--- src/rtl/array_24_client.sv ---
// Initiator for a single-port masked-write SRAM (RW0 port): zero-fills the array after reset,
// then converts a request stream into port cycles and queues read data behind a credit check.
module array_24_client #(
   parameter int ADDR_W     = 12,
   parameter int DATA_W     = 96,
   parameter int MASK_W     = 16,
   parameter int RESP_DEPTH = 3
) (
   input  logic              clock,
   input  logic              reset,
   input  logic              req_valid,
   output logic              req_ready,
   input  logic              req_write,
   input  logic [ADDR_W-1:0] req_addr,
   input  logic [MASK_W-1:0] req_wmask,
   input  logic [DATA_W-1:0] req_wdata,
   output logic              resp_valid,
   input  logic              resp_ready,
   output logic [DATA_W-1:0] resp_rdata,
   output logic              init_done,
   output logic [ADDR_W-1:0] RW0_addr,
   output logic              RW0_en,
   output logic              RW0_wmode,
   output logic [MASK_W-1:0] RW0_wmask,
   output logic [DATA_W-1:0] RW0_wdata,
   input  logic [DATA_W-1:0] RW0_rdata
);

   localparam int PTR_W  = (RESP_DEPTH > 2) ? $clog2(RESP_DEPTH) : 1;
   localparam int OCC_W  = $clog2(RESP_DEPTH + 1);
   localparam int LAST_I = RESP_DEPTH - 1;
   localparam logic [PTR_W-1:0]  LAST_PTR  = LAST_I[PTR_W-1:0];
   localparam logic [OCC_W:0]    DEPTH_C   = RESP_DEPTH[OCC_W:0];
   localparam logic [ADDR_W-1:0] LAST_ADDR = '1;

   typedef enum logic {INIT, RUN} state_t;

   state_t            state;
   logic [ADDR_W-1:0] sweep;
   logic              done_q;
   logic              inflight;
   logic [OCC_W-1:0]  occ;
   logic [PTR_W-1:0]  head;
   logic [PTR_W-1:0]  tail;
   logic [DATA_W-1:0] queue [RESP_DEPTH];
   logic [OCC_W:0]    credit_used;
   logic              credit_ok;
   logic              accept;
   logic              push;
   logic              pop;

   function automatic logic [PTR_W-1:0] next_ptr(input logic [PTR_W-1:0] p);
      return (p == LAST_PTR) ? '0 : p + 1'b1;
   endfunction

   // A read consumes a credit from issue until its data leaves the queue, so the
   // unconditional push one cycle after issue always finds a free entry.
   assign credit_used = {1'b0, occ} + {{OCC_W{1'b0}}, inflight};
   assign credit_ok   = credit_used < DEPTH_C;
   assign req_ready   = !reset && (state == RUN) && (req_write || credit_ok);
   assign accept      = req_valid && req_ready;
   assign push        = inflight;
   assign resp_valid  = !reset && (occ != '0);
   assign pop         = resp_valid && resp_ready;
   assign resp_rdata  = queue[head];
   assign init_done   = !reset && done_q;

   always_comb begin
      RW0_en    = 1'b0;
      RW0_wmode = 1'b0;
      RW0_addr  = req_addr;
      RW0_wmask = req_wmask;
      RW0_wdata = req_wdata;
      if (!reset) begin
         if (state == INIT) begin
            RW0_en    = 1'b1;
            RW0_wmode = 1'b1;
            RW0_addr  = sweep;
            RW0_wmask = '1;
            RW0_wdata = '0;
         end else begin
            RW0_en    = accept;
            RW0_wmode = accept && req_write;
         end
      end
   end

   always_ff @(posedge clock) begin
      if (reset) begin
         state  <= INIT;
         sweep  <= '0;
         done_q <= 1'b0;
      end else begin
         case (state)
            INIT: begin
               sweep <= sweep + 1'b1;
               if (sweep == LAST_ADDR) begin
                  state  <= RUN;
                  done_q <= 1'b1;
               end
            end
            default: state <= RUN;
         endcase
      end
   end

   // issue stage -> capture stage: macro data is valid only the cycle after a read
   always_ff @(posedge clock) begin
      if (reset) begin
         inflight <= 1'b0;
         occ      <= '0;
         head     <= '0;
         tail     <= '0;
      end else begin
         inflight <= accept && !req_write;
         if (push) tail <= next_ptr(tail);
         if (pop)  head <= next_ptr(head);
         case ({push, pop})
            2'b10:   occ <= occ + 1'b1;
            2'b01:   occ <= occ - 1'b1;
            default: occ <= occ;
         endcase
      end
   end

   always_ff @(posedge clock) begin
      if (push) queue[tail] <= RW0_rdata;
   end

endmodule

--- config.mk ---
export PLATFORM = asap7
export DESIGN_NAME = array_24_client
export DESIGN_NICKNAME = d
export VERILOG_FILES = /design/src/rtl/array_24_client.sv
export SDC_FILE = /design/constraint.sdc
export NUM_CORES = 1
export LEC_CHECK = 0
export BUFFER_PORTS_ARGS = -buffer_cell BUFx2_ASAP7_75t_R
export CAP_MARGIN = 0
export CORE_UTILIZATION = 50
export CORNER = WC
export DETAILED_ROUTE_END_ITERATION = 8
export HOLD_SLACK_MARGIN = 3.0
export PLACE_DENSITY = 0.77
export SLEW_MARGIN = 10
export SYNTH_ARGS = -nofsm -noshare
export SYNTH_HDL_FRONTEND = slang
export SYNTH_SLANG_ARGS = --single-unit
--- constraint.sdc ---
# times in ps, capacitances in fF
create_clock -name clock -period 480 [get_ports clock]
set_input_delay 72 -clock clock [delete_from_list [all_inputs] [get_ports clock]]
set_output_delay 72 -clock clock [all_outputs]
set_load 5 [all_outputs]
## After elaboration in Yosys (flattened, before gate mapping)

Memory sizes are Yosys's and may differ from the RTL's. A register that Yosys moved wholly into a read port is not among the register bits.
Cells that the tools add are included.

| storage, ports and cells | value |
|---|---|
| memories kept | 1 |
| register bits | 21 |
| output and inout bits | 225 |
| RAM bits | 288 |
| bits of input ports | 225 |
| logic and storage cells | 54 |

Memory list:

| memory | words | bits a word | read ports | clocked after memory_dff | write ports | line | source |
|---|---|---|---|---|---|---|---|
| queue | 3 | 96 | 1 | 1 | 1 | 45 | `logic [DATA_W-1:0] queue [RESP_DEPTH];` |

| operators by class | value |
|---|---|
| equality and inequality tests | 5 |
| reduce and logical (&&, ||, !) cells | 14 |
| magnitude comparators | 1 |
| bitwise gates (word level) | 1 |
| $add $sub $neg | 6 |
| mux-type cells | 19 |

Operators with widths:

| cell | count |
|---|---|
| 2-to-1 mux 96 bit | 2 |
| 2-to-1 mux 16 bit | 2 |
| 2-to-1 mux 12 bit | 2 |
| adder 12 x 1 -> 12 bit (second input constant) | 1 |
| == test 12 bit (second input constant) | 1 |
| logical AND 1 bit | 8 |
| 2-to-1 mux 1 bit | 8 |
| 2-to-1 mux 2 bit | 4 |
| adder 2 x 1 -> 2 bit (second input constant) | 3 |
| == test 2 bit (second input constant) | 3 |
| case mux 2 bit (2 select lines) | 1 |
| nonzero test 2 bit | 2 |
| adder 2 x 1 -> 3 bit | 1 |
| less-than comparator 3 x 2 -> 1 bit (second input constant) | 1 |
| == test 2 x 1 -> 1 bit (second input constant) | 1 |
| zero test 1 bit | 2 |
| AND reduction 2 bit | 1 |
| subtractor 2 x 1 -> 2 bit (second input constant) | 1 |
| logical OR 1 bit | 1 |
| inverter 1 bit | 1 |

## Logic depth before layout (Yosys ltp)

Gate-level depths: netlist (run 1).

| logic depth | value |
|---|---|
| depth in word-level cells | 8 |
| mapped depth | 7 |
| mapped depth without buffers | 4 |

## Worst setup path before layout (run 1)

OpenSTA, ideal clock, no wires.

| timing path | value |
|---|---|
| path kind | reg2out |
| from | register occ[1] |
| to | output port RW0_wmode |
| stages on the path, launching flop included | 6 |
| data arrival time | 342.4 ps |
| buffers on the path | 1 |
| setup slack | 65.6 ps |
| path through | DFFHQNx1 > OR2x2 > OA211x2 > BUFx2 > AO22x2 > OA21x2 |

| between the ends | value |
|---|---|
| longest elaborated chain between the ends | 8 |

Ends and longest elaborated chain:

| element | line | source |
|---|---|---|
| from (decl) | 42 | `logic [OCC_W-1:0] occ;` |
| from (signal assigned) | 119 | `2'b10: occ <= occ + 1'b1;` |
| from (signal assigned) | 120 | `2'b01: occ <= occ - 1'b1;` |
| adder 2 x 1 -> 3 bit | 58 | `assign credit_used = {1'b0, occ} + {{OCC_W{1'b0}}, inflight};` |
| less-than comparator 3 x 2 -> 1 bit | 59 | `assign credit_ok = credit_used < DEPTH_C;` |
| logical OR 1 bit | 60 | `assign req_ready = !reset && (state == RUN) && (req_write \|\| credit_ok);` |
| logical AND 1 bit | 60 |  |
| named net req_ready | 12 | `output logic req_ready,` |
| logical AND 1 bit | 61 | `assign accept = req_valid && req_ready;` |
| logical AND 1 bit | 83 | `RW0_wmode = accept && req_write;` |
| 2-to-1 mux 1 bit | 75 | `if (state == INIT) begin` |
| 2-to-1 mux 1 bit | 74 | `if (!reset) begin` |
| to (decl) | 23 | `output logic RW0_wmode,` |

The timed path passes the listed nets, and every way through them passes these cells.

==> impl_results.md, run 1 <==
- Outcome: complete, but fails checks
- Failing checks: negative setup slack
- ANT nets after route: 0
- Worst path most repeated cell: BUFx12f
- Row cnt: 75
- Worst slew margin: 22.6%
- Pre-CTS setup slack: 22.6 ps
- Cell Area, Synth: 210 um2
- DIE AREA: 506 um2
- Startpoint Class: flop
- Ratio of final minimum period to clock period: 117%
- Sequential cell area fraction in the yosys report: 43.1%
- Filler cells: 1854
- First-pass GRT wire length: 8090 um
- Final wirelength: 5700 um
- Bufs on Longest Clock Path: 3
- Distinct cells, synth: 26
- Critical R2R Launch: inflight$_SDFF_PP0_
- Vias per std cell: 6.73
- Ranking of synthesized cells by area: DFFHQNx1 (43%), AO21x1 (17%), NOR2x1 (17%)
- Share of layout cells above drive strength 1: 44.6%
- Synthesis-to-layout area growth: 41.1%
- Pin count of the biggest net entering global routing: 76
- DR pass1 iterations: 6
- Cell leakage power: 4820 nW
- Critical path buffers and inverters: 4
- CTS clk-pin slew, worst paths: 23 ps
- Crit-path max cell delay: 113 ps
- Flops & latches, synth: 311
- Fmax: 1770 MHz
- Flop2flop setup slack: 38 ps
- Worst hold path cell count: 5
- H-tree levels: 2
- Post-Layout Cell Count: 2553
- Worst Hold Class: in -> reg
- Die width: 22.5 um
- Slew Limit Fails: 0
- Crit path cell chain: BUFx6f, BUFx12f, BUFx12f, NAND2x1, OA21x2, AO21x1, BUFx3
- IO Count: 450
- Synth Flop Type: DFFHQNx1
- DRT M2 WL: 1880 um
- WL M4: 731 um
- RSZ-0062 raised after global routing: yes
- TritonCTS clock tree: done
- DRT iter0 DRCs: 298
- Setup CP Type: reg -> out
- Wire per inst: 2.23 um
- Crit. End Element: output port
- TritonCTS Sinks: 311
- CP max FO: 22
- DR vias: 17174
- # setup viols final: 222
- Core ar.: 414 um2
- CTS Buf Count: 39
- CP top delay family: buffers and inverters
- Nets: 2599
- Worst path slowest cell: DFFHQNx3
- Inserted Diodes: 0
- Tmin final: 564 ps
- Cell type with the largest total area after synthesis: DFFHQNx1
- Crit path arrival time: 492 ps
- Top-area cell type share of the netlist area: 43.1%
- Insertion delay to the later sink of the worst-skew pair: 142 ps
- Cell count after placement: 2224
- Chip Height: 22.5 um
- Number of global-route vias before repair: 15938
- Synth Net Count: 1941
- Worst R2R End: queue[1][42]$_DFFE_PP_
- Slew at the pin closest to its max-slew limit: 248 ps
- Port bufs: 449
- VDD IR max: 0.00294 V
- Synth warn: 1
- Min-Delay Startpoint: req_write
- Drc violations: 0
- Syn avg cell area: 0.122 um2
- PnR worst setup slack: -84.0 ps
- Pwr dens: 4630 nW/um2
- Hold Path End: inflight$_SDFF_PP0_
- FFs w/ async S/R, synth: 0%
- Initial Util: 50.7%
- Reg2reg path depth: 6
- Final hold vios: 0
- GRT Total Usage: 12.2%
- RePlAce Congestion: 0.686
- Multi-input gate area: 112 um2
- # Max-Cap Violations: 0
- Clk_skew: 13.0 ps
- WP data required: 408 ps
- FF+latch area: 90.7 um2
- DP HPWL: 3470 um
- Root buf cell: BUFx4
- WL M3: 2770 um
- Fin util: 71.5%
- GR Overflow Total: 0
- Post-Syn Instances: 1716
- Overall Power: 1.37 mW
-- report_power, final --
part | internal, mW | switching, mW | total, mW
Combinational | 0.123 | 0.0955 | 0.222
Clock | 0.313 | 0.213 | 0.526
Sequential | 0.616 | 0.00739 | 0.624
Total | 1.05 | 0.316 | 1.37
-- cell type report --
type / count / share of cell area [%]
multi-input cells: 1167 / 37.7
flip-flops and latches: 311 / 30.6
repair buffers: 749 / 25.1
clock buffers: 68 / 3.49
inverters: 106 / 1.59
well taps: 150 / 1.48
clock inverters: 2 / 0.0492
-- worst max-delay path by stage --
stage / from / end / slack, ps / cells past startpoint
after floorplan: occ[1]$_SDFFE_PP0P_ / RW0_wmode / 66 / 5
after global placement: reset / RW0_wdata[75] / 31 / 6
after detailed placement: reset / RW0_wdata[85] / 23 / 6
after CTS: flop / resp_rdata[34] / -84 / 6
after global routing: flop / resp_rdata[44] / -103 / 7
final: flop / resp_rdata[15] / -84 / 7
-- tightest hold or removal path, stage by stage --
cell and delay [ps]:
BUFx2 21, BUFx2 28, INVx1 10, AND3x1 20, BUFx2 26
-- layer usage --
metal | vias to the layer above | global-route usage [%] | part of all wire, %
M1 | 6825 | - | -
M2 | 8885 | 24.2 | 33
M3 | 1183 | 25.0 | 49
M4 | 277 | 6.46 | 13
M5 | 4 | 4.01 | 5.5
M6 | 0 | 0 | 0
M7 | - | 0 | 0
-- cell usage in the layout (no fill, tap or decap), drive strengths merged --
master  synthesis  layout
NAND2         103     103
AOI21           3       3
AND3           12      12
OA211           4       4
BUF           132     817
OR3             5       5
AND4            2       2
OR5             1       1
AO22            1       1
OR4             5       5
XNOR2           2       2
AO21          416     416
OAI22           1       1
AND2          101     101
OR2             7       7
INV           106     108
NOR2          397     397
OA21           99      99
OAI21           8       8
DFFHQN        311     311
-- cells by family (layout without fill, tap and decap cells) --
family          count (synthesis)  count (layout)  synth area share, %
flops                         311             311                 43.1
buf+inv                       238             925                 7.18
xor+xnor                        2               2                0.153
simple gates                  633             633                 26.4
compound gates                532             532                 23.1
-- synth_stat cells, drive strengths merged (2+ instances only) --
| cell type | number |
|---|---|
| AND2 | 101 |
| AND3 | 12 |
| AND4 | 2 |
| AO21 | 416 |
| AOI21 | 3 |
| BUF | 132 |
| DFFHQN | 311 |
| INV | 106 |
| NAND2 | 103 |
| NOR2 | 397 |
| OA21 | 99 |
| OA211 | 4 |
| OAI21 | 8 |
| OR2 | 7 |
| OR3 | 5 |
| OR4 | 5 |
| XNOR2 | 2 |
-- state kept, by name, summed over array words and instances, names as in the netlist, named ones only --
name and count:
occ 2, tail 2, sweep 12, inflight 1
queue 288, state 1, head 2, done_q 1
-- repair_timing --
item | 4_1_cts | 5_1_grt
endpoints found under the setup margin | 223 | 223
gates cloned | 17 | 17
hold endpoints to repair | 299 | 0
pin swaps | 10 | 27
setup buffers | 14 | 23
resized for setup | 463 | 244
hold buffers | 199 | 0
-- metrics by stage --
stage	TNS, ps	area (um2)	hold slack, ps
after global placement	0	242	79.9
after CTS	-11489	284	7.80
after global routing	-16531	296	3.20
after floorplan	0	210	75.9
after detailed placement	0	242	81.6
final	-12304	296	15.7
No activity file was read; power rests on OpenSTA's default activity.
==> run 2: changes to the inputs <==
--- a/config.mk
+++ b/config.mk
@@ -7,11 +7,11 @@
 export LEC_CHECK = 0
 export BUFFER_PORTS_ARGS = -buffer_cell BUFx2_ASAP7_75t_R
 export CAP_MARGIN = 0
-export CORE_UTILIZATION = 50
+export CORE_UTILIZATION = 41
 export CORNER = WC
 export DETAILED_ROUTE_END_ITERATION = 8
 export HOLD_SLACK_MARGIN = 3.0
-export PLACE_DENSITY = 0.77
+export PLACE_DENSITY = 0.66
 export SLEW_MARGIN = 10
 export SYNTH_ARGS = -nofsm -noshare
 export SYNTH_HDL_FRONTEND = slang
==> impl_results.md, run 2 (synthesis gave the netlist of run 1 again) <==
- Outcome: complete, but fails checks
- Failing checks: negative setup slack
- IO Count: 450
- CP max FO: 10
- Multi-input gate area: 110 um2
- Area after DPL: 243 um2
- Clk_skew: 12.1 ps
- Filler cells: 2377
- Final wirelength: 5600 um
- Most common cell after layout, fill and taps aside: BUFx2
- Startpoint Class: flop
- RePlAce Congestion: 0.770
- Number of flip-flops in the largest register: 288
- Port bufs: 449
- Insertion delay to the later sink of the worst-skew pair: 129 ps
- Initial Util: 41.5%
- Reg2reg path depth: 7
- Cell leakage power: 4640 nW
- Number of global-route vias before repair: 15329
- Fmax: 1830 MHz
- FF+latch area: 90.7 um2
- DR vias: 16692
- Setup CP Type: reg -> out
- Vias per std cell: 6.64
- Commonest cells after routing, fill and taps aside: BUFx2 (451), AO21x1 (416), NOR2x1 (390), DFFHQNx1 (309), BUFx3 (121)
- Chip Height: 24.6 um
- Final instance area: 289 um2
- VDD IR max: 0.00253 V
- Crit. End Element: output port
- WP data required: 408 ps
- GR Overflow Total: 0
- Worst slew margin: 59.5%
- DP HPWL: 3820 um
- # Max-Cap Violations: 0
- Tmin final: 546 ps
- Ratio of final minimum period to clock period: 114%
- Biggest register: queue
- Drc violations: 0
- Core ar.: 506 um2
- CTS clk-pin slew, worst paths: 25 ps
- ANT nets after route: 0
- Slew at the pin closest to its max-slew limit: 130 ps
- DR pass1 iterations: 4
- Crit path arrival time: 474 ps
- DIE AREA: 607 um2
- TritonCTS clock tree: done
- RSZ-0062 raised after global routing: yes
- GRT Total Usage: 10.1%
- Worst Setup EP: resp_rdata[93]
- Largest regs: queue: 288 flops, sweep: 12 flops
- Final hold vios: 0
- Root buf cell: BUFx8
- CTS Buf Count: 19
- Flop2flop setup slack: 56 ps
- Nets: 2560
- Pwr dens: 4490 nW/um2
- # setup viols final: 191
- Pre-CTS setup slack: 42.4 ps
- Inserted Diodes: 0
- Min Hold Slack: 6.22 ps
- Slew Limit Fails: 0
- H-tree levels: 1
- Synthesis-to-layout area growth: 37.5%
- Share of layout cells above drive strength 1: 42.3%
- Pin count of the biggest net entering global routing: 47
- Row cnt: 83
- Bufs on Longest Clock Path: 3
- Fin util: 57.1%
- Worst Hold Class: in -> reg
- Wire per inst: 2.23 um
- Cell count after placement: 2256
- Worst R2R End: queue[0][81]$_DFFE_PP_
- TritonCTS Sinks: 311
- Die width: 24.6 um
- Post-Layout Cell Count: 2514
- Critical R2R Launch: inflight$_SDFF_PP0_
- PnR worst setup slack: -65.8 ps
- Setup TNS Final: -8080 ps
- DRT iter0 DRCs: 287
- First-pass GRT wire length: 8020 um
- Min-Delay Startpoint: RW0_rdata[5]
- Overall Power: 1.30 mW
## run 2: cell types whose count changed in the layout (fill, tap and decap cells not counted), moves of 3 or more
cell / before / now
BUFx8: 35 / 3
NAND2x1: 76 / 102
NAND2x2: 27 / 1
BUFx16f: 3 / 16
BUFx3: 130 / 121
BUFx4f: 16 / 7
BUFx6f: 129 / 120
BUFx10: 6 / 1
BUFx12f: 38 / 33
BUFx4: 5 / 0
AND2x2: 5 / 9
AND2x4: 96 / 92
BUFx2: 448 / 451
## run 2: how the worst min path moves through the flow
stage                              to  slack [ps]  cells past startpoint
4_1_cts        queue[2][13]$_DFFE_PP_           3                      3
3_5_place_dp      done_q$_SDFFE_PP0P_          82                      1
5_1_grt        queue[0][86]$_DFFE_PP_           3                      3
3_3_place_gp      done_q$_SDFFE_PP0P_          81                      1
6_report        queue[1][5]$_DFFE_PP_           6                      3
2_1_floorplan     inflight$_SDFF_PP0_          76                      1
## run 2: report_power, final
| part | internal [mW] | switching, mW | leakage (nW) |
|---|---|---|---|
| Sequential | 0.616 | 0.00672 | 790 |
| Clock | 0.242 | 0.215 | 159 |
| Combinational | 0.118 | 0.0943 | 3690 |
| Total | 0.977 | 0.316 | 4640 |
## run 2: cell type report
cell class,instances,area share (%)
Clock buffer,29,2.43
Inverter,106,1.63
Multi-Input combinational cell,1167,38.1
Clock inverter,5,0.343
Sequential cell,311,31.4
Timing Repair Buffer,730,24.4
Tap cell,166,1.68
## run 2: layer usage
metal  wire [um]  track usage [%]  vias to the layer above
M7            29                0                        -
M3          2560             20.4                     1044
M1             -                -                     6731
M6             1                0                        4
M2          2000             21.2                     8633
M4           666             4.57                      270
M5           344             3.37                       10
## run 2: critical path, stage by stage (launching register included)
cell and delay [ps]:
DFFHQNx3 126, BUFx12f 44, BUFx12f 37, NAND2x1 17, OA21x2 34, AO21x1 37
BUFx3 43
## run 2: repair_timing
action,CTS,global route
setup buffers,12,21
hold buffers,152,20
pin swaps,1,8
gates cloned,11,13
resized for setup,297,327
setup endpoints to repair,207,222
hold endpoints to repair,296,32
==> run 3: changes to the inputs <==
--- a/config.mk
+++ b/config.mk
@@ -7,11 +7,11 @@
 export LEC_CHECK = 0
 export BUFFER_PORTS_ARGS = -buffer_cell BUFx2_ASAP7_75t_R
 export CAP_MARGIN = 0
-export CORE_UTILIZATION = 41
+export CORE_UTILIZATION = 54
 export CORNER = WC
 export DETAILED_ROUTE_END_ITERATION = 8
 export HOLD_SLACK_MARGIN = 3.0
-export PLACE_DENSITY = 0.66
+export PLACE_DENSITY = 0.82
 export SLEW_MARGIN = 10
 export SYNTH_ARGS = -nofsm -noshare
 export SYNTH_HDL_FRONTEND = slang
==> impl_results.md, run 3 (synthesis gave the netlist of run 1 again) <==
- Final hold vios: 0
- DIE AREA: 472 um2
- Most common cell after layout, fill and taps aside: BUFx2
- Filler cells: 1394
- IO Count: 450
- # Max-Cap Violations: 0
- RSZ-0062 raised after global routing: yes
- Bufs on Longest Clock Path: 3
- Drc violations: 0
- Synthesis-to-layout area growth: 41.5%
- FF+latch area: 90.7 um2
- VDD IR max: 0.00207 V
- Cell leakage power: 4870 nW
- Core ar.: 382 um2
- Fmax: 1770 MHz
- Number of flip-flops in the largest register: 288
- # setup viols final: 219
- Failing checks: negative setup slack
- TritonCTS Sinks: 311
- Root buf cell: BUFx4
- Final instance area: 297 um2
- Area after DPL: 243 um2
- Die width: 21.7 um
- Number of global-route vias before repair: 15714
- DP HPWL: 3640 um
- Slew at the pin closest to its max-slew limit: 148 ps
- Setup CP Type: reg -> out
- Startpoint Class: flop
- Nets: 2627
- Pre-CTS setup slack: 29.7 ps
- Pin count of the biggest net entering global routing: 83
- RePlAce Congestion: 0.681
- ANT nets after route: 0
- Port bufs: 449
- First-pass GRT wire length: 7830 um
- PnR worst setup slack: -85.8 ps
- TritonCTS clock tree: done
- Ratio of final minimum period to clock period: 118%
- H-tree levels: 2
- DR vias: 18216
- Largest regs: queue: 288 flops, sweep: 12 flops
- Pwr dens: 4420 nW/um2
- CTS Buf Count: 38
- Crit path arrival time: 494 ps
- GRT Total Usage: 12.6%
- Fin util: 77.8%
- Slew Limit Fails: 0
- Worst Hold Class: in -> reg
- Share of layout cells above drive strength 1: 45.9%
- Inserted Diodes: 0
- Wire per inst: 2.46 um
- Chip Height: 21.7 um
- CP max FO: 8
- Clk_skew: 12.2 ps
- Setup TNS Final: -13105 ps
- Worst slew margin: 53.9%
- DR pass1 iterations: 5
- Tmin final: 566 ps
- Initial Util: 55.0%
- Biggest register: queue
- CTS clk-pin slew, worst paths: 22 ps
- DRT iter0 DRCs: 367
- Insertion delay to the later sink of the worst-skew pair: 140 ps
- Multi-input gate area: 113 um2
- WP data required: 408 ps
- Vias per std cell: 7.09
- Final wirelength: 6320 um
- Outcome: complete, but fails checks
- Crit. End Element: output port
- Commonest cells after routing, fill and taps aside: BUFx2 (468), AO21x1 (416), NOR2x1 (386), DFFHQNx1 (309)
- Min Hold Slack: 21.0 ps
- Row cnt: 72
- GR Overflow Total: 0
-- run 3: final cells by class --
cell class,count,area share (%)
multi-input cells,1167,37.9
repair buffers,778,25.6
clock inverters,1,0.0245
clock buffers,63,2.97
well taps,144,1.41
flip-flops and latches,311,30.5
inverters,106,1.58
-- run 3: path summary, 6_finish.rpt --
| path | start | end | slack (ps) | depth (start not counted) |
|---|---|---|---|---|
| worst max-delay path | flop | resp_rdata[76] | -86 | 7 |
| worst min-delay path | RW0_rdata[62] | queue[0][62]$_DFFE_PP_ | 21 | 4 |
| worst max register to register | state$_SDFF_PP0_ | sweep[11]$_SDFFE_PP0N_ | 37 | 7 |
| worst min register to register | head[0]$_SDFFE_PP0P_ | head[0]$_SDFFE_PP0P_ | 97 | 1 |
-- run 3: power by group --
part           switching (mW)  internal [mW]
registers             0.00802          0.616
clock network           0.206          0.260
logic                  0.0980          0.122
total                   0.312          0.997
-- run 3: repair_timing --
| action | 4_1_cts | 5_1_grt |
|---|---|---|
| pin swaps | 2 | 25 |
| resized for setup | 167 | 553 |
| setup buffers | 7 | 30 |
| endpoints found under the hold margin | 295 | 0 |
| hold buffers | 199 | 0 |
| gates cloned | 8 | 28 |
| setup endpoints to repair | 222 | 223 |
-- run 3: critical path, stage by stage, from the launching register on --
cell	delay (ps)
DFFHQNx3	112
BUFx6f	41
BUFx12f	32
BUFx12f	32
NAND2x1	18
OA21x2	36
AO21x1	35
BUFx3	41
-- run 3: layer usage --
layer / wire length [um] / global-route usage (%) / share of wire, % / up-vias
M4: 883 / 5.76 / 14 / 308
M6: 0 / 0 / 0 / 0
M7: 0 / 0 / 0 / -
M5: 388 / 4.71 / 6.1 / 2
M1: - / - / - / 6876
M2: 1990 / 24.6 / 31 / 9440
M3: 3070 / 26.4 / 48 / 1590
-- run 3: stage by stage --
stage	cells	total power, mW
final	2570	1.31
after global routing	2570	1.34
after CTS	2516	1.27
after detailed placement	2238	0.792
after global placement	2238	0.792
after floorplan	1716	0.733
